This run uses the ASAP7 PDK with modified .lib files. The gates' delay, capacitance and power values were changed, so the results differ from those of the original ASAP7. The other PDK files (.lef, .gds, wire RC) are unchanged.

--- config.mk ---
export PLATFORM = asap7
export DESIGN_NAME = serial_add_sub_flat
export DESIGN_NICKNAME = d
export VERILOG_FILES = /design/src/rtl/serial_add_sub_pkg.sv /design/src/rtl/serial_add_sub_if.sv /design/src/rtl/serial_add_sub_fa.sv /design/src/rtl/serial_add_sub.sv /design/src/flat_wrapper.sv
export SDC_FILE = /design/constraint.sdc
export NUM_CORES = 1
export LEC_CHECK = 0
export BUFFER_PORTS_ARGS = -buffer_cell BUFx3_ASAP7_75t_R
export CAP_MARGIN = 30
export CORE_ASPECT_RATIO = 0.7
export CORE_MARGIN = 2.5
export CORE_UTILIZATION = 51
export CORNER = TC
export DETAILED_ROUTE_END_ITERATION = 10
export GPL_TIMING_DRIVEN = 0
export PLACE_DENSITY_LB_ADDON = 0.15
export SLEW_MARGIN = 20
export SYNTH_ARGS = -nofsm -noshare
export SYNTH_HDL_FRONTEND = slang
export SYNTH_SLANG_ARGS = --single-unit
export TC_NLDM_LIB_FILES = /design/modified/asap7sc7p5t_AO_RVT_TT_nldm_211120.lib /design/modified/asap7sc7p5t_INVBUF_RVT_TT_nldm_220122.lib /design/modified/asap7sc7p5t_OA_RVT_TT_nldm_211120.lib /design/modified/asap7sc7p5t_SIMPLE_RVT_TT_nldm_211120.lib /design/modified/asap7sc7p5t_SEQ_RVT_TT_nldm_220123.lib
--- constraint.sdc ---
# times in ps, capacitances in fF
create_clock -name clk -period 710 [get_ports clk]
set_input_delay 0 -clock clk [delete_from_list [all_inputs] [get_ports clk]]
set_output_delay 0 -clock clk [all_outputs]
set_load 2 [all_outputs]
--- src/rtl/serial_add_sub_pkg.sv ---
// Shared constants and FSM encoding for the bit-serial adder/subtractor.
package serial_add_sub_pkg;

  localparam int DATA_WIDTH = 32;

  typedef enum logic [1:0] {
    SAS_IDLE = 2'b00,
    SAS_RUN  = 2'b01,
    SAS_FIN  = 2'b10
  } sas_state_e;

endpackage

--- src/rtl/serial_add_sub_if.sv ---
// Request/result bundle of the serial adder; master issues operands, slave returns results.
interface serial_add_sub_if
  import serial_add_sub_pkg::*;
#(
  parameter int WIDTH = DATA_WIDTH
);
  logic             start;
  logic             sna;
  logic [WIDTH-1:0] a;
  logic [WIDTH-1:0] b;
  logic [WIDTH-1:0] y;
  logic             co;
  logic             ovf;
  logic             busy;
  logic             done;

  modport master (
    output start, sna, a, b,
    input  y, co, ovf, busy, done
  );

  modport slave (
    input  start, sna, a, b,
    output y, co, ovf, busy, done
  );
endinterface

--- src/rtl/serial_add_sub_fa.sv ---
// One-bit full adder; the only arithmetic cell of the serial datapath.
module serial_add_sub_fa (
  input  logic a,
  input  logic b,
  input  logic ci,
  output logic s,
  output logic co
);
  assign s  = a ^ b ^ ci;
  assign co = (a & b) | (ci & (a ^ b));
endmodule

--- src/rtl/serial_add_sub.sv ---
// Bit-serial WIDTH-bit adder/subtractor: one bit per clock, LSB first, registered carry.
// Subtraction is A + ~B + 1, with the +1 injected as the initial carry.
module serial_add_sub
  import serial_add_sub_pkg::*;
#(
  parameter int WIDTH = DATA_WIDTH
) (
  input logic             clk,
  input logic             rst_n,
  serial_add_sub_if.slave bus
);
  localparam int CW = $clog2(WIDTH);
  localparam logic [CW-1:0] CNT_LAST = CW'(WIDTH - 1);
  localparam logic [CW-1:0] CNT_PRE  = CW'(WIDTH - 2);

  sas_state_e       state_r;
  sas_state_e       state_nxt_s;
  logic             load_s;
  logic             step_s;
  logic             last_s;
  logic [WIDTH-1:0] opa_r;
  logic [WIDTH-1:0] opb_r;
  logic [WIDTH-2:0] acc_r;
  logic [CW-1:0]    cnt_r;
  logic             carry_r;
  logic             cmsb_r;
  logic             fa_sum_s;
  logic             fa_co_s;
  logic [WIDTH-1:0] y_r;
  logic             co_r;
  logic             ovf_r;
  logic             busy_r;
  logic             done_r;

  assign bus.y    = y_r;
  assign bus.co   = co_r;
  assign bus.ovf  = ovf_r;
  assign bus.busy = busy_r;
  assign bus.done = done_r;

  serial_add_sub_fa fa_inst (
    .a  (opa_r[0]),
    .b  (opb_r[0]),
    .ci (carry_r),
    .s  (fa_sum_s),
    .co (fa_co_s)
  );

  // State register
  always_ff @(posedge clk) begin
    if (!rst_n) begin
      state_r <= SAS_IDLE;
    end else begin
      state_r <= state_nxt_s;
    end
  end

  // Next-state decode and datapath strobes
  always_comb begin
    state_nxt_s = state_r;
    load_s      = 1'b0;
    step_s      = 1'b0;
    last_s      = 1'b0;
    case (state_r)
      SAS_IDLE: begin
        if (bus.start) begin
          load_s      = 1'b1;
          state_nxt_s = SAS_RUN;
        end else begin
          state_nxt_s = SAS_IDLE;
        end
      end
      SAS_RUN: begin
        step_s = 1'b1;
        if (cnt_r == CNT_LAST) begin
          last_s      = 1'b1;
          state_nxt_s = SAS_FIN;
        end else begin
          state_nxt_s = SAS_RUN;
        end
      end
      SAS_FIN:  state_nxt_s = SAS_IDLE;
      default:  state_nxt_s = SAS_IDLE;
    endcase
  end

  // Operand shifters, accumulator, carry chain and registered results
  always_ff @(posedge clk) begin
    if (!rst_n) begin
      opa_r   <= '0;
      opb_r   <= '0;
      acc_r   <= '0;
      cnt_r   <= '0;
      carry_r <= 1'b0;
      cmsb_r  <= 1'b0;
      y_r     <= '0;
      co_r    <= 1'b0;
      ovf_r   <= 1'b0;
      busy_r  <= 1'b0;
      done_r  <= 1'b0;
    end else if (load_s) begin
      opa_r   <= bus.a;
      opb_r   <= bus.sna ? ~bus.b : bus.b;
      carry_r <= bus.sna;
      cnt_r   <= '0;
      busy_r  <= 1'b1;
    end else if (step_s) begin
      opa_r   <= {1'b0, opa_r[WIDTH-1:1]};
      opb_r   <= {1'b0, opb_r[WIDTH-1:1]};
      // acc only keeps the WIDTH-1 bits already produced; the final bit goes straight to y
      acc_r   <= (WIDTH - 1)'({fa_sum_s, acc_r} >> 1);
      carry_r <= fa_co_s;
      cnt_r   <= cnt_r + CW'(1);
      if (cnt_r == CNT_PRE) begin
        cmsb_r <= fa_co_s;
      end
      if (last_s) begin
        y_r    <= {fa_sum_s, acc_r};
        co_r   <= fa_co_s;
        ovf_r  <= cmsb_r ^ fa_co_s;
        busy_r <= 1'b0;
        done_r <= 1'b1;
      end
    end else begin
      done_r <= 1'b0;
    end
  end

endmodule

--- src/flat_wrapper.sv ---
// flat-port wrapper written by rule: the top's interface ports become plain ports
module serial_add_sub_flat import serial_add_sub_pkg::*;
#(
  parameter int WIDTH = DATA_WIDTH
)
  (clk, rst_n, bus_start, bus_sna, bus_a, bus_b, bus_y, bus_co, bus_ovf, bus_busy, bus_done);
  serial_add_sub_if #(.WIDTH(WIDTH)) bus_i ();
  input logic clk;
  input logic rst_n;
  input wire logic [$bits(bus_i.start)-1:0] bus_start;
  input wire logic [$bits(bus_i.sna)-1:0] bus_sna;
  input wire logic [$bits(bus_i.a)-1:0] bus_a;
  input wire logic [$bits(bus_i.b)-1:0] bus_b;
  output wire logic [$bits(bus_i.y)-1:0] bus_y;
  output wire logic [$bits(bus_i.co)-1:0] bus_co;
  output wire logic [$bits(bus_i.ovf)-1:0] bus_ovf;
  output wire logic [$bits(bus_i.busy)-1:0] bus_busy;
  output wire logic [$bits(bus_i.done)-1:0] bus_done;
  assign bus_i.start = bus_start;
  assign bus_i.sna = bus_sna;
  assign bus_i.a = bus_a;
  assign bus_i.b = bus_b;
  assign bus_y = bus_i.y;
  assign bus_co = bus_i.co;
  assign bus_ovf = bus_i.ovf;
  assign bus_busy = bus_i.busy;
  assign bus_done = bus_i.done;
  serial_add_sub #(.WIDTH(WIDTH)) u_core (.clk(clk), .rst_n(rst_n), .bus(bus_i));
endmodule
--- asap7_excerpts/config.mk ---
# From asap7/config.mk (excerpt)
# A value set with ?= is a default, which the design's own settings replace.
export DONT_USE_CELLS          = *x1p*_ASAP7* *xp*_ASAP7*
export DONT_USE_CELLS          += SDF* ICG*
export MIN_ROUTING_LAYER       ?= M2
export MIN_CLK_ROUTING_LAYER   ?= M4
export MAX_ROUTING_LAYER       ?= M7
--- asap7_excerpts/tech.lef ---
# From asap7/lef/asap7_tech_1x_201209.lef (excerpt)
LAYER M2
  TYPE ROUTING ;
  DIRECTION HORIZONTAL ;
  WIDTH 0.018 ;
  PITCH 0.045 0.036 ;
END M2
LAYER M3
  TYPE ROUTING ;
  DIRECTION VERTICAL ;
  PITCH 0.036 ;
  WIDTH 0.018 ;
END M3
LAYER M4
  TYPE ROUTING ;
  DIRECTION HORIZONTAL ;
  PITCH 0.048 ;
  WIDTH 0.024 ;
END M4
LAYER M5
  TYPE ROUTING ;
  DIRECTION VERTICAL ;
  PITCH 0.048 ;
  WIDTH 0.024 ;
END M5
LAYER M6
  TYPE ROUTING ;
  DIRECTION HORIZONTAL ;
  PITCH 0.064 ;
  WIDTH 0.032 ;
END M6
LAYER M7
  TYPE ROUTING ;
  DIRECTION VERTICAL ;
  PITCH 0.064 ;
  WIDTH 0.032 ;
  TYPE ROUTING ;
  DIRECTION VERTICAL ;
END M7
# From asap7/lef/asap7sc7p5t_28_R_1x_220121a.lef (excerpt)
SITE asap7sc7p5t
  CLASS CORE ;
  SIZE 0.054 BY 0.270 ;
END asap7sc7p5t
--- asap7_excerpts/setRC.tcl ---
# From asap7/setRC.tcl (excerpt)
# Resistance in kohm and capacitance in fF, per um of wire. Final timing uses extracted values instead.
set_layer_rc -layer M2 -resistance 4.62311E-02 -capacitance 1.84542E-01
set_layer_rc -layer M3 -resistance 3.63251E-02 -capacitance 1.53955E-01
set_layer_rc -layer M4 -resistance 2.03083E-02 -capacitance 1.89434E-01
set_layer_rc -layer M5 -resistance 1.93005E-02 -capacitance 1.71593E-01
set_layer_rc -layer M6 -resistance 1.18619E-02 -capacitance 1.76146E-01
set_layer_rc -layer M7 -resistance 1.25311E-02 -capacitance 1.47030E-01
set_wire_rc -signal -resistance 3.23151E-02 -capacitance 1.73323E-01
set_wire_rc -clock -resistance 5.13971E-02 -capacitance 1.44549E-01
--- asap7_excerpts/modified/cells.lib ---
/* Modified .lib (not the original ASAP7 values) */
/* An excerpt, not the whole library; the values are the modified ones that the flow read. It holds,
   for a selection of cell families, the type with the most instances after synthesis of the first
   run. Some cells of the worst setup path after synthesis of the first run are included. Delay
   tables are given for some arcs of that path, cut to the rows and columns near its slews and
   loads. Of an arc's conditions, only those that set its delay on the path are kept. The other
   tables are samples, cut to their first index points. Units and nominal conditions, the same in
   each file, are given once. Everything else is left out. */
/* /design/modified/asap7sc7p5t_AO_RVT_TT_nldm_211120.lib (modified) */
library (asap7sc7p5t_AO_RVT_TT_nldm_211120) {
  delay_model : table_lookup;
  capacitive_load_unit (1,ff);
  leakage_power_unit : "1pW";
  time_unit : "1ps";
  voltage_unit : "1V";
  nom_voltage : 0.7;
  lu_table_template (delay_template_7x7_x1) {
    variable_1 : input_net_transition;
    variable_2 : total_output_net_capacitance;
  }
  cell (AO32x1_ASAP7_75t_R) {
    area : 0.11664;
    leakage_power () {
      value : 181.99;
    }
    pin (Y) {
      direction : output;
      function : "(A1 * A2 * A3) + (B1 * B2)";
      max_capacitance : 46.08;
      timing () {
        related_pin : "A1";
        timing_sense : positive_unate;
        timing_type : combinational;
        cell_rise (delay_template_7x7_x1) {
          index_1 ("5, 10, 20");
          index_2 ("0.72, 1.44");
          values ( \
            "17.6554, 20.5836", \
            "18.6872, 21.6582", \
            "21.1351, 24.0982" \
          );
        }
      }
    }
    pin (A1) {
      direction : input;
      capacitance : 0.366751;
    }
    pin (A2) {
      direction : input;
      capacitance : 0.304317;
    }
    pin (A3) {
      direction : input;
      capacitance : 0.339689;
    }
    pin (B1) {
      direction : input;
      capacitance : 0.323427;
    }
    pin (B2) {
      direction : input;
      capacitance : 0.292827;
    }
  }
}
/* /design/modified/asap7sc7p5t_INVBUF_RVT_TT_nldm_220122.lib (modified) */
library (asap7sc7p5t_INVBUF_RVT_TT_nldm_211120) {
  lu_table_template (delay_template_7x7_x1) {
    variable_1 : input_net_transition;
    variable_2 : total_output_net_capacitance;
  }
  power_lut_template (power_template_7x7_x1) {
    variable_1 : input_transition_time;
    variable_2 : total_output_net_capacitance;
  }
  cell (BUFx2_ASAP7_75t_R) {
    area : 0.0729;
    leakage_power () {
      value : 256.481;
    }
    pin (Y) {
      direction : output;
      function : "A";
      max_capacitance : 92.16;
    }
    pin (A) {
      direction : input;
      capacitance : 0.416738;
    }
  }
  cell (BUFx6f_ASAP7_75t_R) {
    area : 0.1458;
    pin (Y) {
      direction : output;
      function : "A";
      max_capacitance : 184.32;
      timing () {
        related_pin : "A";
        timing_sense : positive_unate;
        timing_type : combinational;
        cell_fall (delay_template_7x7_x1) {
          index_1 ("10, 20, 40, 80");
          index_2 ("2.88, 5.76, 11.52");
          values ( \
            "24.0527, 27.1132, 32.2369", \
            "28.9141, 31.9313, 37.0555", \
            "37.0922, 40.2591, 45.5614", \
            "48.3868, 51.8341, 57.3576" \
          );
        }
      }
    }
    pin (A) {
      direction : input;
      capacitance : 0.938239;
    }
  }
  cell (INVx1_ASAP7_75t_R) {
    area : 0.04374;
    leakage_power () {
      value : 67.018;
    }
    pin (Y) {
      direction : output;
      function : "!A";
      max_capacitance : 46.08;
      timing () {
        related_pin : "A";
        timing_sense : negative_unate;
        timing_type : combinational;
        cell_rise (delay_template_7x7_x1) {
          index_1 ("5, 10");
          index_2 ("0.72, 1.44");
          values ( \
            "5.38758, 7.67618", \
            "6.7855, 9.0604" \
          );
        }
      }
      internal_power () {
        related_pin : "A";
        rise_power (power_template_7x7_x1) {
          index_1 ("5, 10, 20");
          index_2 ("0.72, 1.44");
          values ( \
            "0.0948293, 0.0973105", \
            "0.0906649, 0.0930056", \
            "0.0892047, 0.0906844" \
          );
        }
      }
    }
    pin (A) {
      direction : input;
      capacitance : 0.570334;
    }
  }
}
/* /design/modified/asap7sc7p5t_OA_RVT_TT_nldm_211120.lib (modified) */
library (asap7sc7p5t_OA_RVT_TT_nldm_211120) {
  lu_table_template (delay_template_7x7_x1) {
    variable_1 : input_net_transition;
    variable_2 : total_output_net_capacitance;
  }
  power_lut_template (power_template_7x7_x1) {
    variable_1 : input_transition_time;
    variable_2 : total_output_net_capacitance;
  }
  cell (OA211x2_ASAP7_75t_R) {
    area : 0.11664;
    leakage_power () {
      value : 212.318;
    }
    pin (Y) {
      direction : output;
      function : "(A1 * B * C) + (A2 * B * C)";
      max_capacitance : 92.16;
      timing () {
        related_pin : "B";
        timing_sense : positive_unate;
        timing_type : combinational;
        when : "(A1 * !A2 * C)";
        cell_rise (delay_template_7x7_x1) {
          index_1 ("20, 40, 80");
          index_2 ("1.44, 2.88");
          values ( \
            "25.3577, 28.7939", \
            "29.2784, 32.6513", \
            "34.7989, 38.3428" \
          );
        }
      }
      internal_power () {
        related_pin : "C";
        when : "(!A1 * A2 * B)";
        rise_power (power_template_7x7_x1) {
          index_1 ("5, 10, 20");
          index_2 ("1.44, 2.88");
          values ( \
            "0.140487, 0.145102", \
            "0.139016, 0.143734", \
            "0.137968, 0.142324" \
          );
        }
      }
    }
    pin (A1) {
      direction : input;
      capacitance : 0.507616;
    }
    pin (A2) {
      direction : input;
      capacitance : 0.537584;
    }
    pin (B) {
      direction : input;
      capacitance : 0.409564;
    }
    pin (C) {
      direction : input;
      capacitance : 0.420632;
    }
  }
}
/* /design/modified/asap7sc7p5t_SIMPLE_RVT_TT_nldm_211120.lib (modified) */
library (asap7sc7p5t_SIMPLE_RVT_TT_nldm_211120) {
  lu_table_template (delay_template_7x7_x1) {
    variable_1 : input_net_transition;
    variable_2 : total_output_net_capacitance;
  }
  cell (AND2x2_ASAP7_75t_R) {
    area : 0.08748;
    leakage_power () {
      value : 202.211;
    }
    pin (Y) {
      direction : output;
      function : "(A * B)";
      max_capacitance : 92.16;
      timing () {
        related_pin : "A";
        timing_sense : positive_unate;
        timing_type : combinational;
        cell_rise (delay_template_7x7_x1) {
          index_1 ("5, 10, 20");
          index_2 ("1.44, 2.88, 5.76");
          values ( \
            "26.0967, 30.9089, 39.2697", \
            "27.7235, 32.5212, 40.9141", \
            "30.8238, 35.6133, 43.9848" \
          );
        }
      }
    }
    pin (A) {
      direction : input;
      capacitance : 0.376994;
    }
    pin (B) {
      direction : input;
      capacitance : 0.410531;
    }
  }
  cell (FAx1_ASAP7_75t_R) {
    area : 0.20412;
    leakage_power () {
      value : 260.992;
    }
    pin (CON) {
      direction : output;
      function : "(!A * !B) + (!A * !CI) + (!B * !CI)";
      max_capacitance : 46.08;
      timing () {
        related_pin : "A";
        timing_sense : negative_unate;
        timing_type : combinational;
        cell_rise (delay_template_7x7_x1) {
          index_1 ("5, 10");
          index_2 ("0.72, 1.44, 2.88");
          values ( \
            "21.1779, 27.3904, 39.7474", \
            "22.942, 29.2137, 41.5556" \
          );
        }
      }
    }
    pin (SN) {
      direction : output;
      function : "(A * B * !CI) + (A * !B * CI) + (!A * B * CI) + (!A * !B * !CI)";
      max_capacitance : 46.08;
    }
    pin (A) {
      direction : input;
      capacitance : 1.51638;
    }
    pin (B) {
      direction : input;
      capacitance : 1.65727;
    }
    pin (CI) {
      direction : input;
      capacitance : 1.2404;
    }
  }
  cell (NAND2x1_ASAP7_75t_R) {
    area : 0.08748;
    leakage_power () {
      value : 127.73;
    }
    pin (Y) {
      direction : output;
      function : "(!A) + (!B)";
      max_capacitance : 46.08;
      timing () {
        related_pin : "B";
        timing_sense : negative_unate;
        timing_type : combinational;
        cell_rise (delay_template_7x7_x1) {
          index_1 ("5, 10, 20, 40");
          index_2 ("0.72, 1.44, 2.88");
          values ( \
            "12.1234, 16.5349, 24.9755", \
            "14.6333, 18.9628, 27.4209", \
            "19.1641, 24.1631, 32.6182", \
            "25.5973, 32.4177, 43.0361" \
          );
        }
      }
    }
    pin (A) {
      direction : input;
      capacitance : 1.11891;
    }
    pin (B) {
      direction : input;
      capacitance : 1.11907;
    }
  }
  cell (NOR2x1_ASAP7_75t_R) {
    area : 0.08748;
    leakage_power () {
      value : 133.762;
    }
    pin (Y) {
      direction : output;
      function : "(!A * !B)";
      max_capacitance : 46.08;
      timing () {
        related_pin : "A";
        timing_sense : negative_unate;
        timing_type : combinational;
        cell_rise (delay_template_7x7_x1) {
          index_1 ("5, 10, 20");
          index_2 ("0.72, 1.44");
          values ( \
            "9.30614, 12.1194", \
            "10.8138, 13.6492", \
            "13.2076, 16.3627" \
          );
        }
      }
    }
    pin (A) {
      direction : input;
      capacitance : 0.741006;
    }
    pin (B) {
      direction : input;
      capacitance : 0.752713;
    }
  }
  cell (OR2x2_ASAP7_75t_R) {
    area : 0.08748;
    pin (Y) {
      direction : output;
      function : "(A) + (B)";
      max_capacitance : 92.16;
      timing () {
        related_pin : "B";
        timing_sense : positive_unate;
        timing_type : combinational;
        cell_fall (delay_template_7x7_x1) {
          index_1 ("10, 20, 40");
          index_2 ("2.88, 5.76");
          values ( \
            "23.3941, 28.2344", \
            "26.1342, 30.9785", \
            "31.2306, 36.0996" \
          );
        }
      }
    }
    pin (A) {
      direction : input;
      capacitance : 0.430709;
    }
    pin (B) {
      direction : input;
      capacitance : 0.442649;
    }
  }
  cell (OR3x1_ASAP7_75t_R) {
    area : 0.08748;
    leakage_power () {
      value : 139.289;
    }
    pin (Y) {
      direction : output;
      function : "(A) + (B) + (C)";
      max_capacitance : 46.08;
      timing () {
        related_pin : "C";
        timing_sense : positive_unate;
        timing_type : combinational;
        cell_fall (delay_template_7x7_x1) {
          index_1 ("10, 20");
          index_2 ("0.72, 1.44");
          values ( \
            "24.7129, 27.7702", \
            "26.4881, 29.5412" \
          );
        }
      }
    }
    pin (A) {
      direction : input;
      capacitance : 0.502783;
    }
    pin (B) {
      direction : input;
      capacitance : 0.470103;
    }
    pin (C) {
      direction : input;
      capacitance : 0.470346;
    }
  }
  cell (XOR2x2_ASAP7_75t_R) {
    area : 0.16038;
    leakage_power () {
      value : 425.945;
    }
    pin (Y) {
      direction : output;
      function : "(A * !B) + (!A * B)";
      max_capacitance : 92.16;
      timing () {
        related_pin : "A";
        timing_sense : positive_unate;
        timing_type : combinational;
        when : "!B";
        cell_rise (delay_template_7x7_x1) {
          index_1 ("5, 10, 20");
          index_2 ("1.44, 2.88, 5.76");
          values ( \
            "26.4289, 30.9112, 38.593", \
            "27.813, 32.2921, 39.9738", \
            "30.3792, 34.8375, 42.4924" \
          );
        }
      }
    }
    pin (A) {
      direction : input;
      capacitance : 0.773503;
    }
    pin (B) {
      direction : input;
      capacitance : 0.816506;
    }
  }
}
/* /design/modified/asap7sc7p5t_SEQ_RVT_TT_nldm_220123.lib (modified) */
library (asap7sc7p5t_SEQ_RVT_TT_nldm_220123) {
  lu_table_template (delay_template_7x7) {
    variable_1 : input_net_transition;
    variable_2 : total_output_net_capacitance;
  }
  power_lut_template (passive_power_template_7x1) {
    variable_1 : input_transition_time;
  }
  cell (DFFHQNx1_ASAP7_75t_R) {
    area : 0.2916;
    leakage_power () {
      value : 567.45;
    }
    pin (QN) {
      direction : output;
      function : "IQN";
      max_capacitance : 46.08;
      timing () {
        related_pin : "CLK";
        timing_sense : non_unate;
        timing_type : rising_edge;
        cell_fall (delay_template_7x7) {
          index_1 ("5, 10, 20");
          index_2 ("0.72, 1.44");
          values ( \
            "61.2853, 68.3493", \
            "63.6327, 70.6948", \
            "68.049, 75.1132" \
          );
        }
      }
    }
    pin (CLK) {
      direction : input;
      capacitance : 0.469989;
      internal_power () {
        when : "(!D * !QN)";
        fall_power (passive_power_template_7x1) {
          index_1 ("5, 10, 20");
          values ( \
            "0.550884, 0.547589, 0.541926" \
          );
        }
      }
    }
    pin (D) {
      direction : input;
      capacitance : 0.553234;
    }
    ff (IQN,IQNN) {
      clocked_on : "CLK";
      next_state : "!D";
    }
  }
}
The following results are with the modified .lib, not the original.
Use of the excerpt's cells after synthesis of the first run
{ "synth_cells_by_type": {"columns": ["lib_cell", "count", "total_area_um2"], "rows": [
  ["DFFHQNx1", 140, 40.824],
  ["INVx1", 137, 5.992],
  ["OA211x2", 68, 7.932],
  ["BUFx2", 45, 3.280],
  ["AND2x2", 37, 3.237],
  ["NAND2x1", 36, 3.149],
  ["XOR2x2", 34, 5.453],
  ["AO32x1", 33, 3.849],
  ["OR3x1", 33, 2.887],
  ["BUFx6f", 6, 0.875],
  ["NOR2x1", 2, 0.175],
  ["FAx1", 1, 0.204],
  ["OR2x2", 1, 0.087],
  ["types not in the excerpt (15)", 121, 14.667],
  ["total", 694, 92.612]
]} }

Slew, load and delay along the worst setup path after synthesis of the first run
OpenSTA, ideal clock, no wires.
{ "synth_path_start": {"kind": "register to register", "launch_clock_arrival_ps": 0.0} }
{ "synth_arcs": {"columns": ["lib_cell", "pins", "edge_in_out", "input_transition_ps", "fanout", "output_load_fF", "cell_delay_ps"], "rows": [
  ["DFFHQNx1", "CLK to QN", "rise to fall", 0.0, 1, 0.94, 61.1],
  ["BUFx6f", "A to Y", "fall to fall", 27.8, 8, 4.51, 33.9],
  ["OR2x2", "B to Y", "fall to fall", 14.1, 6, 3.44, 25.4],
  ["OR3x1", "C to Y", "fall to fall", 15.4, 1, 0.94, 26.6],
  ["BUFx6f", "A to Y", "fall to fall", 11.7, 9, 9.41, 31.2],
  ["BUFx6f", "A to Y", "fall to fall", 20.9, 10, 7.09, 33.5],
  ["NAND2x1", "B to Y", "fall to rise", 17.6, 1, 0.41, 16.0],
  ["OA211x2", "B to Y", "rise to rise", 25.3, 1, 0.55, 24.3]
]} }
{ "synth_path_end": {"arrival_time_ps": 251.9, "required_time_ps": 685.7, "slack_ps": 433.8} }

The following results are with the modified .lib, not the original.
==> impl.org, run 1 <==
** Outcome
- The run finished with clean final reports.

** STA
- Summed over all failing endpoints, the final setup total negative slack is 0 ps.
- The count of final hold-check violations was 0.
- For the final database, setup skew stands at 7.10 ps.
- Crit share post-route :: 46.0%
- Least-Margin Pin Slew :: 70.2 ps
- Setup repair after global routing left no endpoint under its margin.
- Count of final setup violators :: 0
- For the finished layout, the period the worst path requires is 326 ps.
- Max Freq :: 3060 MHz
- Slew margin rel. :: 78.1%
- Max Transition Viols Final :: 0

** Global routing
- Across every metal layer, demand over resource in global routing totals 7.15%.
- Leftover overflow at the end of global routing :: 0
- Entering global routing, the biggest net connects 17 pins.
- The number of global-route vias before repair came to 6794.
- First-pass GRT wire length :: 3280 um

** Routing
- Detail-routed via count per cell :: 6.62
- Iteration-0 DRC Markers :: 258
- Average detailed-routed wire length per instance :: 1.85 um
- Total via count after detailed routing :: 7400
- First-pass iteration count of the detailed router :: 4
- The detail route stage leaves a number of antenna-violating nets equal to 0.
- The routed design has 2070 um of wire.
- Number of remaining DRC errors :: 0

** Setup path
- Critical path start-end classification :: reg -> reg
- STA puts the critical path data arrival time at 419 ps.
- Startpoint of the worst setup timing path :: u_core.state_r[0]
- Data on the critical path is required at its endpoint by 802 ps.
- Setup slack on the worst flop-to-flop path :: 384 ps
- The endpoint identified for the worst register-to-register timing path is u_core.opa_r[28].
- Capturing instance or port of the critical path :: u_core.opa_r[28]
- Category of the worst setup path capture point :: flop
- STA classifies the critical path startpoint as a flop.
- Depth of the worst register-to-register path :: 8
- Launch instance of the worst register-to-register path :: u_core.state_r[0]
- Largest driver fanout on the critical path :: 10

** Placement
- Including well taps, the total number of placed cells is 878.
- In this run the cell area measured after placement is 104 sq um.
- The congestion estimate from routability-driven global placement came to 0.519.
- After legalization and detailed placement, the total HPWL measured 1400 um.
- # port buffers :: 102

** Layout
- Relative to the synthesized area, the layout overhead comes to 34.2%.
- Fill cells in the final layout number 898.
- Share of cells above drive strength 1 :: 61.6%
- Register area :: 40.8 sq um
- Final net count :: 1091
- 0 antenna diodes ended up in the layout.
- Once layout is done, the placed cells without fillers occupy 124 sq um.
- In the final layout, the multi-input gates occupy 37.8 sq um.
- Once layout is complete, the cells apart from fillers number 1117.

** Clock network
- Clock-pin slew was measured on the worst setup and hold paths at 20 ps.
- Buffers from clock root to sink, at most :: 2
- In this run, CTS created clock tree buffers numbering 17.
- CTS saw 140 sinks.
- The clock reaches the later pin of the worst-skew pair after 110 ps.
- Htree depth :: 4
- TritonCTS clock tree :: built
- The cell sitting at the root of the clock tree is a BUFx4_ASAP7_75t_R.

** Synth
- By area the synthesized netlist is led by DFFHQNx1_ASAP7_75t_R, OA211x2_ASAP7_75t_R, INVx1_ASAP7_75t_R.
- Most common flop cell mapped by yosys :: DFFHQNx1_ASAP7_75t_R
- Most frequent cell after synthesis :: DFFHQNx1_ASAP7_75t_R
- Total number of yosys warnings :: 1
- Cell count after synthesis :: 694
- Averaged over all synthesized cells, the footprint is 0.133 sq um.
- Synthesis produced a netlist with a net count of 763.
- FFs w/ async S/R, synth :: 0%
- The synthesized design contains 140 register bits.
- Post-synthesis cell type count :: 28
- Area share of the largest cell type after synthesis :: 44.1%
- The largest total area in the synthesized netlist belongs to DFFHQNx1_ASAP7_75t_R.
- Mapped cell area :: 92.6 sq um
- The commonest cells after synthesis are DFFHQNx1_ASAP7_75t_R, INVx1_ASAP7_75t_R, OA211x2_ASAP7_75t_R.
- Of the synthesized area, sequential elements account for 44.1%.

** Die
- The die covers 343 sq um.
- Number of rows in the core area :: 41
- The initial utilization of the core area, before any placement, comes to 52.2%.
- Die height :: 16.3 um
- Chip Width :: 21.1 um
- 104 I/O pins were placed.
- The core region is 178 sq um.

** Flow run
- Number of maximum-capacitance constraint violations :: 0

** Min path
- The worst hold path begins at bus_start.
- Hold WC Path Type :: in -> reg

** Power
- Across the VDD grid, the largest voltage drop is 2980 uV.
- Power spread over the standard cell area amounts to 4570 nW/um^2.
- The analysis attributes to cell leakage a power of 236 nW.
## how the worst min path moves through the flow
stage	end	slack (ps)	cells after the start
5_1_grt	u_core.opb_r[10]	0.09	6
3_3_place_gp	u_core.bus.done	36	3
4_1_cts	u_core.opb_r[27]	-40	4
6_report	u_core.carry_r	1	6
2_1_floorplan	u_core.bus.done	4	2
3_5_place_dp	u_core.bus.done	37	3
## placed cells by master (no fill, tap or decap)
cell type,count
INVx4_ASAP7_75t_R,1
BUFx10_ASAP7_75t_R,16
OR4x1_ASAP7_75t_R,2
NAND2x1_ASAP7_75t_R,36
BUFx12_ASAP7_75t_R,2
AOI211x1_ASAP7_75t_R,1
OR5x1_ASAP7_75t_R,1
NOR2x1_ASAP7_75t_R,2
BUFx2_ASAP7_75t_R,252
AO21x1_ASAP7_75t_R,2
AO32x1_ASAP7_75t_R,33
BUFx3_ASAP7_75t_R,140
OR3x1_ASAP7_75t_R,33
INVx1_ASAP7_75t_R,137
BUFx4_ASAP7_75t_R,1
XOR2x2_ASAP7_75t_R,34
BUFx24_ASAP7_75t_R,1
AOI21x1_ASAP7_75t_R,1
BUFx12f_ASAP7_75t_R,3
AND2x2_ASAP7_75t_R,37
INVx2_ASAP7_75t_R,1
OR2x2_ASAP7_75t_R,1
INVx3_ASAP7_75t_R,6
OA211x2_ASAP7_75t_R,68
FAx1_ASAP7_75t_R,1
AND3x2_ASAP7_75t_R,1
OA21x2_ASAP7_75t_R,35
OAI21x1_ASAP7_75t_R,3
BUFx4f_ASAP7_75t_R,1
AO222x2_ASAP7_75t_R,31
AND3x1_ASAP7_75t_R,5
BUFx6f_ASAP7_75t_R,6
AND2x4_ASAP7_75t_R,1
DFFHQNx1_ASAP7_75t_R,140
## worst max-delay path, stage by stage (launching register included)
cell and delay (ps):
DFFHQNx1_ASAP7_75t_R 71, BUFx6f_ASAP7_75t_R 35, INVx2_ASAP7_75t_R 12, AND2x2_ASAP7_75t_R 44, BUFx2_ASAP7_75t_R 54, AO32x1_ASAP7_75t_R 26, BUFx2_ASAP7_75t_R 24, OA21x2_ASAP7_75t_R 17
BUFx2_ASAP7_75t_R 23
## cells by family (layout without fill, tap and decap cells)
family          Yosys count  count (layout)  synth area share, %
compound gates          174             174                 23.3
xor+xnor                 34              34                 5.89
fa+ha+maj                 1               1                0.220
buf+inv                 226             567                 15.1
flops                   140             140                 44.1
simple gates            119             119                 11.4
## registers in the layout (all words and copies together), names as in the netlist, 2 cells and up
name / flops
u_core.bus.y: 32
u_core.opb_r: 32
u_core.opa_r: 32
u_core.acc_r: 31
u_core.cnt_r: 5
u_core.state_r: 2
## final cells by class
class / instances / share of cell area (%)
Timing Repair Buffer: 309 / 19.3
Inverter: 138 / 4.87
Tap cell: 82 / 1.92
Clock inverter: 7 / 0.422
Clock buffer: 25 / 3.79
Sequential cell: 140 / 32.9
Multi-Input combinational cell: 328 / 30.4
Buffer: 88 / 6.40
## where the power goes
part           internal, W  leakage [nW]  switching, W
logic            0.0000613           145     0.0000333
registers         0.000238          77.0    0.00000307
clock network     0.000145          13.8     0.0000867
## routing by layer
layer	part of all wire [%]	up-vias	wire length, um	global-route usage (%)
M1	-	2969	-	-
M2	41	3929	841	16.6
M3	45	423	931	13.3
M4	9.8	79	203	2.84
M5	4.4	0	92	2.13
M6	0	0	0	0
M7	0	-	0	0
## metrics by stage
step	hold WS [ps]	utilization, %	setup slack (ps)	power (W)
2_1_floorplan	4.11	-	434	0.000308
3_3_place_gp	36.5	58.5	419	0.000322
3_5_place_dp	36.5	58.5	419	0.000323
4_1_cts	-40.2	69.0	388	0.000565
5_1_grt	0.0950	70.0	376	0.000581
6_report	1.09	70.0	384	0.000567
## repair_timing
action / in CTS / in global routing
hold buffers: 183 / 24
setup buffers: 0 / 0
gates resized for setup: 0 / 0
hold endpoints to repair: 80 / 13
(Power assumes the default switching activity.)
==> run 2: changes to the inputs <==
==> constraint.sdc (replaced) <==
# times in ps, capacitances in fF
create_clock -name clk -period 320 [get_ports clk]
set_input_delay 0 -clock clk [delete_from_list [all_inputs] [get_ports clk]]
set_output_delay 0 -clock clk [all_outputs]
set_load 2 [all_outputs]
The following results are with the modified .lib, not the original.
==> run 2 against run 1 <==
Effect of this change: first-iteration DRC count down 23%; routed wire length is 0.53% lower; fmax increased by 6.3%; combinational power is 120% higher; final area about the same; register-to-register slack lost 370 ps; global-route usage hardly changed; setup slack got worse by 370 ps; total power increased by 120%; utilization is 0.066 points higher; cell count barely moved; critical path type unchanged.
==> impl.org, run 2 (synthesis gave the netlist of run 1 again) <==
** Outcome
- Outcome :: completed

** Power
- The design draws 0.00126 W.
- Total power divided by cell area :: 10100 nW/um^2
- IR analysis of the VDD net gives a maximum drop of 6220 uV.
- Static power due to leakage :: 234 nW

** STA
- The count of final hold-check violations is 0.
- Least-Margin Pin Slew :: 70.1 ps
- The worst pin sits at a relative slew slack of 78.1%.
- After routing, the total negative slack on setup checks comes to 0 ps.
- Final critical delay including setup and external delays :: 307 ps
- Setup violations remaining at the end of the flow were counted as 0.
- The number of pins exceeding their max-slew limit in the final report came to 0.
- Worst Clk Skew :: 6.97 ps
- Derived from the worst setup path, the maximum achievable clock frequency is 3260 MHz.
- Setup repair after global routing left no endpoint under its margin.
- Of the available clock period, the critical path in the final layout requires 96.0%.

** Min path
- Hold Path End :: u_core.carry_r
- Hold wc startpoint :: bus_start
- The min-delay analysis places its worst path in the category in -> reg.
- Cell depth of the worst min-delay path :: 6

** Clock network
- TritonCTS buffer count :: 17
- TritonCTS built the clock tree.
- Clock latency on the worst-skew pair, taken at its later pin, is 110 ps.
- Clock-pin slew was measured on the worst setup and hold paths at 20 ps.
- The clock drives 140 sinks.
- Root Driver :: BUFx4_ASAP7_75t_R
- No sink is reached through more buffers than the 2 on the longest clock path.
- CTS built an H-tree with a depth of 4.
- Post-CTS Setup Inserts :: 0

** Placement
- At the end of routability-driven placement, the weighted congestion stood at 0.519.
- # port buffers :: 102
- After legalization and detailed placement, the total HPWL measured 1400 um.
- Area of placed instances :: 104 sq um

** Die
- Number of rows in the core area :: 41
- The initial utilization of the core area, before any placement, comes to 52.2%.
- The region available for standard cell placement spans 178 sq um.
- Number of top-level pins :: 104
- Measured along the x axis, the die boundary spans 21.1 um.
- Die height :: 16.3 um
- Die footprint :: 343 sq um

** Layout
- From synthesis to final layout, the design area changed by 34.3%.
- Leading cell types in the layout, fill and taps excluded :: BUFx2_ASAP7_75t_R, BUFx3_ASAP7_75t_R, DFFHQNx1_ASAP7_75t_R, INVx1_ASAP7_75t_R, OA211x2_ASAP7_75t_R
- Leaving out fill and tap cells, the most frequent cell in the layout is BUFx2_ASAP7_75t_R.
- Antenna Cells :: 0
- Final std cell area, no fill :: 124 sq um
- Utilization after layout :: 70.1%
- Final net count :: 1092
- Of the cells placed in the final design, the portion with a size suffix greater than 1 is 61.7%.

** Routing
- The first routing iteration left 199 violations.
- Number of remaining DRC errors :: 0
- Final routed wirelength across all metal layers :: 2060 um
- Number of antenna-violating nets in the routed design :: 0
- The first TritonRoute pass finished after 4 iterations.
- Across all layers, the routed design uses 7410 vias.
- After detailed routing, the average wire length per cell comes to 1.84 um.
- Using the TritonRoute via totals, the vias-per-cell ratio works out to 6.63.

** Global routing
- The number of global-route vias before repair came to 6761.
- Largest net degree at the start of global routing :: 17
- Summed over all layers, the global routing overflow is 0.
- First-pass GRT wire length :: 3260 um
- All-Layer GR Usage :: 7.11%

** Setup path
- Counting cells, the worst reg-to-reg path comes to 8.
- Critical path start-end classification :: reg -> reg
- The setup check on the worst reg-to-reg path leaves a slack of 13 ps.
- On the worst path, the slowest cell contributes a delay of 71 ps.
- For the worst setup path, the data arrival time is 399 ps.
- The signal on the critical path passes through BUFx6f > INVx2 > AND2x2 > BUFx4f > AO32x1 > BUFx2 > OA21x2 > BUFx2.
- Crit path max-delay family :: buffers and inverters
- Most frequent CP cell :: BUFx2_ASAP7_75t_R
- Worst path bufs/invs :: 5
- Required @ worst endpoint :: 412 ps
- Largest driver fanout on the critical path :: 10
- In this run the critical register-to-register path is captured at u_core.opa_r[11].
- Category of the worst setup path capture point :: flop
- The startpoint identified for the worst register-to-register timing path is u_core.state_r[0].
- Slowest cell on the critical path :: DFFHQNx1_ASAP7_75t_R
- STA classifies the critical path startpoint as a flop.

** Flow run
- Number of maximum-capacitance constraint violations :: 0
[run 2: tightest hold or removal path, cell delays in order]
cell	delay (ps)
BUFx2_ASAP7_75t_R	18
BUFx3_ASAP7_75t_R	21
BUFx2_ASAP7_75t_R	25
OAI21x1_ASAP7_75t_R	16
AND2x2_ASAP7_75t_R	30
OA21x2_ASAP7_75t_R	19
[run 2: layout make-up]
class | instances | area [sq um]
Buffer | 88 | 7.99
Clock buffer | 25 | 4.71
Clock inverter | 7 | 0.525
Fill cell | 885 | 53.2
Inverter | 138 | 6.05
Multi-Input combinational cell | 328 | 37.8
Sequential cell | 140 | 40.8
Tap cell | 82 | 2.39
Timing Repair Buffer | 310 | 24.1
[run 2: how the worst max path moves through the flow]
stage                      start               end  depth (start not counted)
6_report       u_core.state_r[0]  u_core.opa_r[11]                          8
5_1_grt        u_core.state_r[0]  u_core.opa_r[10]                          8
4_1_cts        u_core.state_r[0]  u_core.opa_r[10]                          8
3_5_place_dp   u_core.state_r[0]  u_core.bus.y[30]                          7
3_3_place_gp   u_core.state_r[0]  u_core.bus.y[27]                          7
2_1_floorplan  u_core.state_r[0]  u_core.bus.y[28]                          7
[run 2: through the flow]
| stage | instances | setup WS [ps] | hold slack [ps] |
|---|---|---|---|
| 2_1_floorplan | 694 | 43.8 | 4.11 |
| 3_3_place_gp | 878 | 29.0 | 36.5 |
| 3_5_place_dp | 878 | 28.9 | 36.5 |
| 4_1_cts | 1093 | 6.91 | -9.97 |
| 5_1_grt | 1118 | 2.67 | 0.0782 |
| 6_report | 1118 | 12.8 | 1.67 |
[run 2: power breakdown]
part           switching [W]  internal (W)
Combinational      0.0000734      0.000136
Clock               0.000193      0.000321
Sequential        0.00000675      0.000528
[run 2: layer usage]
layer  track usage [%]  vias to the layer above  wire length (um)
M2                16.6                     3913               830
M6                   0                        0                 0
M7                   0                        -                 0
M3                13.3                      440               931
M4                2.55                       86               200
M5                2.23                        0                96
M1                   -                     2971                 -
[run 2: what timing repair did]
action | CTS | global route
hold buffers | 183 | 25
endpoints found under the setup margin | 0 | 3
hold endpoints to repair | 80 | 25
resized for setup | 0 | 2
==> run 3: changes to the inputs <==
--- a/config.mk
+++ b/config.mk
@@ -6,11 +6,12 @@
 export NUM_CORES = 1
 export LEC_CHECK = 0
 export BUFFER_PORTS_ARGS = -buffer_cell BUFx3_ASAP7_75t_R
-export CAP_MARGIN = 30
+export CAP_MARGIN = 25
 export CORE_ASPECT_RATIO = 0.7
 export CORE_MARGIN = 2.5
 export CORE_UTILIZATION = 51
 export CORNER = TC
+export CTS_BUF_LIST = BUFx4_ASAP7_75t_R BUFx8_ASAP7_75t_R
 export DETAILED_ROUTE_END_ITERATION = 10
 export GPL_TIMING_DRIVEN = 0
 export PLACE_DENSITY_LB_ADDON = 0.15
The following results are with the modified .lib, not the original.
==> run 3 against run 2 <==
Effect of this change: clock-buffer cell count fell by 3; setup slack got worse by 0.96 ps; critical endpoint is now u_core.opa_r[6]; hold slack improved by 4.7 ps; sequential power about the same; non-clock buffer count is 8 lower; largest power group unchanged; fmax down 0.31%.
==> impl.org, run 3 (synthesis gave the netlist of run 1 again) <==
** Outcome
- Outcome :: completed

** Layout
- Leading cell types in the layout, fill and taps excluded :: BUFx2_ASAP7_75t_R, DFFHQNx1_ASAP7_75t_R, INVx1_ASAP7_75t_R, BUFx3_ASAP7_75t_R, OA211x2_ASAP7_75t_R
- Measured on the finished design, the core utilization comes to 69.1%.
- The final layout contains 1084 nets.
- The repair_antennas step left the layout with diodes totalling 0.
- Share of cells above drive strength 1 :: 61.4%
- Number of inserted filler cells in the final layout :: 905
- Final std cell area, no fill :: 123 sq um
- Most common cell after layout, fill and taps aside :: BUFx2_ASAP7_75t_R
- From synthesis to final layout, the design area changed by 32.4%.

** Global routing
- Entering global routing, the biggest net connects 17 pins.
- First-pass GRT wire length :: 3280 um
- Leftover overflow at the end of global routing :: 0
- The number of global-route vias before repair came to 6802.
- All-Layer GR Usage :: 7.18%

** Setup path
- The largest single stage delay on the critical path is 72 ps.
- Slowest cell on the critical path :: DFFHQNx1_ASAP7_75t_R
- Walking the worst path, the cells encountered are BUFx6f > INVx2 > AND2x2 > BUFx3 > AO32x1 > BUFx2 > OA21x2 > BUFx2.
- Worst R2R End :: u_core.opa_r[6]
- Required @ worst endpoint :: 408 ps
- Depth of the worst register-to-register path :: 8
- Worst path bufs/invs :: 5
- The startpoint identified for the worst register-to-register timing path is u_core.state_r[0].
- In this run the worst path has a maximum fanout of 10.
- STA puts the critical path data arrival time at 396 ps.
- For flop-to-flop paths, the worst setup slack is 12 ps.
- Among cell families on the critical path, the largest total delay comes from buffers and inverters.
- Critical Path Source Type :: flop
- Counting stages on the worst path, the most repeated cell is BUFx2_ASAP7_75t_R.
- STA classifies the critical path endpoint as a flop.
- The critical path in this run is classified as reg -> reg.

** Routing
- After detailed routing, the M3 layer carries 930 um of wire.
- M4 Wirelength :: 196 um
- The pre-antenna-repair detailed-routing pass consisted of 4 iterations.
- Iteration-0 DRC Markers :: 190
- The detailed router used layers up to and including M5.
- The count of nets left with antenna violations once routing finished came out at 0.
- Dividing the detail-routed via count by the number of cells gives 6.63.
- Dividing the detail-routed wire length by the instance count gives 1.86 um.
- M2 layer wirelength in the final routing :: 832 um
- In the routed design, unresolved DRC markers number 0.
- The routed layout has 7359 vias.
- After detailed routing, the total wire length is 2070 um.

** Die
- Die height :: 16.3 um
- The floorplan step defined a die boundary enclosing 343 sq um.
- Core ar. :: 178 sq um
- In this run the count of I/O pins placed on the die edge is 104.
- The die is 21.1 um wide.
- Number of rows in the core area :: 41
- For this configuration, the core starts out at a cell density of 52.2%.

** Placement
- # port buffers :: 102
- Half-perimeter wire length of the detailed placement result :: 1400 um
- Area of placed instances :: 104 sq um
- Final weighted congestion in routability-driven placement :: 0.519

** STA
- Crit share post-route :: 96.3%
- For the pin with the worst max-slew slack, the measured transition is 60.9 ps.
- Max Transition Viols Final :: 0
- Headroom to the max-slew limit came out at 81.0%.
- The count of final hold-check violations is 0.
- Between clock sinks in the finished design, the worst skew comes to 6.10 ps.
- Setup violations remaining at the end of the flow were counted as 0.
- Adding up every negative setup slack in the final design gives 0 ps.
- Subtracting the final worst setup slack from the clock period gives 308 ps.
- RSZ-0062 raised after global routing :: false
- Derived from the worst setup path, the maximum achievable clock frequency is 3250 MHz.

** Flow run
- Number of maximum-capacitance constraint violations :: 0

** Min path
- Hold Path End :: u_core.opb_r[29]
- Cell depth of the worst min-delay path :: 5
- In this run the most critical hold path is launched from bus_sna.
- The path class of the tightest hold or removal check is in -> reg.

** Clock network
- Root Driver :: BUFx4_ASAP7_75t_R
- Buffers from clock root to sink, at most :: 2
- The number of clock buffers added by TritonCTS is 17.
- Clock latency of the later-clocked register in the worst-skew pair :: 103 ps
- Post-CTS Setup Inserts :: 0
- TritonCTS built the clock tree.
- Htree depth :: 4
- Counting every sink on the clock net gives 140.
- After clock tree synthesis, the clock-pin slew on the worst setup and hold paths is 23 ps.

** Power
- The worst-case IR drop observed on VDD is 5870 uV.
- Total power :: 0.00114 W
- Total power divided by cell area :: 9330 nW/um^2
- In this run the static leakage power is 229 nW.
## run 3: changes by cell type in the layout (fill, tap and decap cells not counted), sizes merged
cell  previous run  this run
INV            145       148
BUF            423       412
## run 3: worst max-delay path by stage
stage | startpoint | endpoint | cells past startpoint
floorplan | u_core.state_r[0] | u_core.bus.y[28] | 7
global placement | u_core.state_r[0] | u_core.bus.y[27] | 7
detailed placement | u_core.state_r[0] | u_core.bus.y[30] | 7
CTS | u_core.state_r[0] | u_core.opa_r[6] | 8
global route | u_core.state_r[0] | u_core.opa_r[6] | 8
finish | u_core.state_r[0] | u_core.opa_r[6] | 8
## run 3: metal layers
layer | up-vias | GRT usage, %
M7 | - | 0
M6 | 0 | 0
M5 | 0 | 2.62
M4 | 94 | 2.52
M3 | 442 | 13.3
M2 | 3868 | 16.6
M1 | 2955 | -
## run 3: timing repair
action	in CTS	in global routing
resized for setup	0	1
endpoints found under the hold margin	80	17
hold buffers	183	17
setup endpoints to repair	0	1
## run 3: cell type report
class	instances	area, sq um	share of cell area [%]
Inverter	138	6.05	4.93
Buffer	88	7.96	6.49
Timing Repair Buffer	302	23.5	19.2
Clock inverter	10	0.714	0.583
Sequential cell	140	40.8	33.3
Clock buffer	22	3.41	2.78
Multi-Input combinational cell	328	37.8	30.8
Tap cell	82	2.39	1.95
## run 3: worst reg2reg max path: stages (launching register included)
cell	delay [ps]
DFFHQNx1_ASAP7_75t_R	72
BUFx6f_ASAP7_75t_R	35
INVx2_ASAP7_75t_R	12
AND2x2_ASAP7_75t_R	44
BUFx3_ASAP7_75t_R	45
AO32x1_ASAP7_75t_R	24
BUFx2_ASAP7_75t_R	24
OA21x2_ASAP7_75t_R	16
BUFx2_ASAP7_75t_R	22
## run 3: through the flow
stage | setup slack (ps) | hold slack [ps] | cells
after detailed placement | 28.9 | 36.5 | 878
after global placement | 29.0 | 36.5 | 878
after global routing | 2.26 | 1.58 | 1110
final | 11.9 | 6.40 | 1110
after floorplan | 43.8 | 4.11 | 694
after CTS | 6.84 | -3.95 | 1093
## run 3: power by group
group / switching (W) / total [W] / internal, W
Sequential: 0.00000681 / 0.000534 / 0.000527
Clock: 0.000185 / 0.000403 / 0.000218
Combinational: 0.0000731 / 0.000208 / 0.000134
Total: 0.000265 / 0.00114 / 0.000880
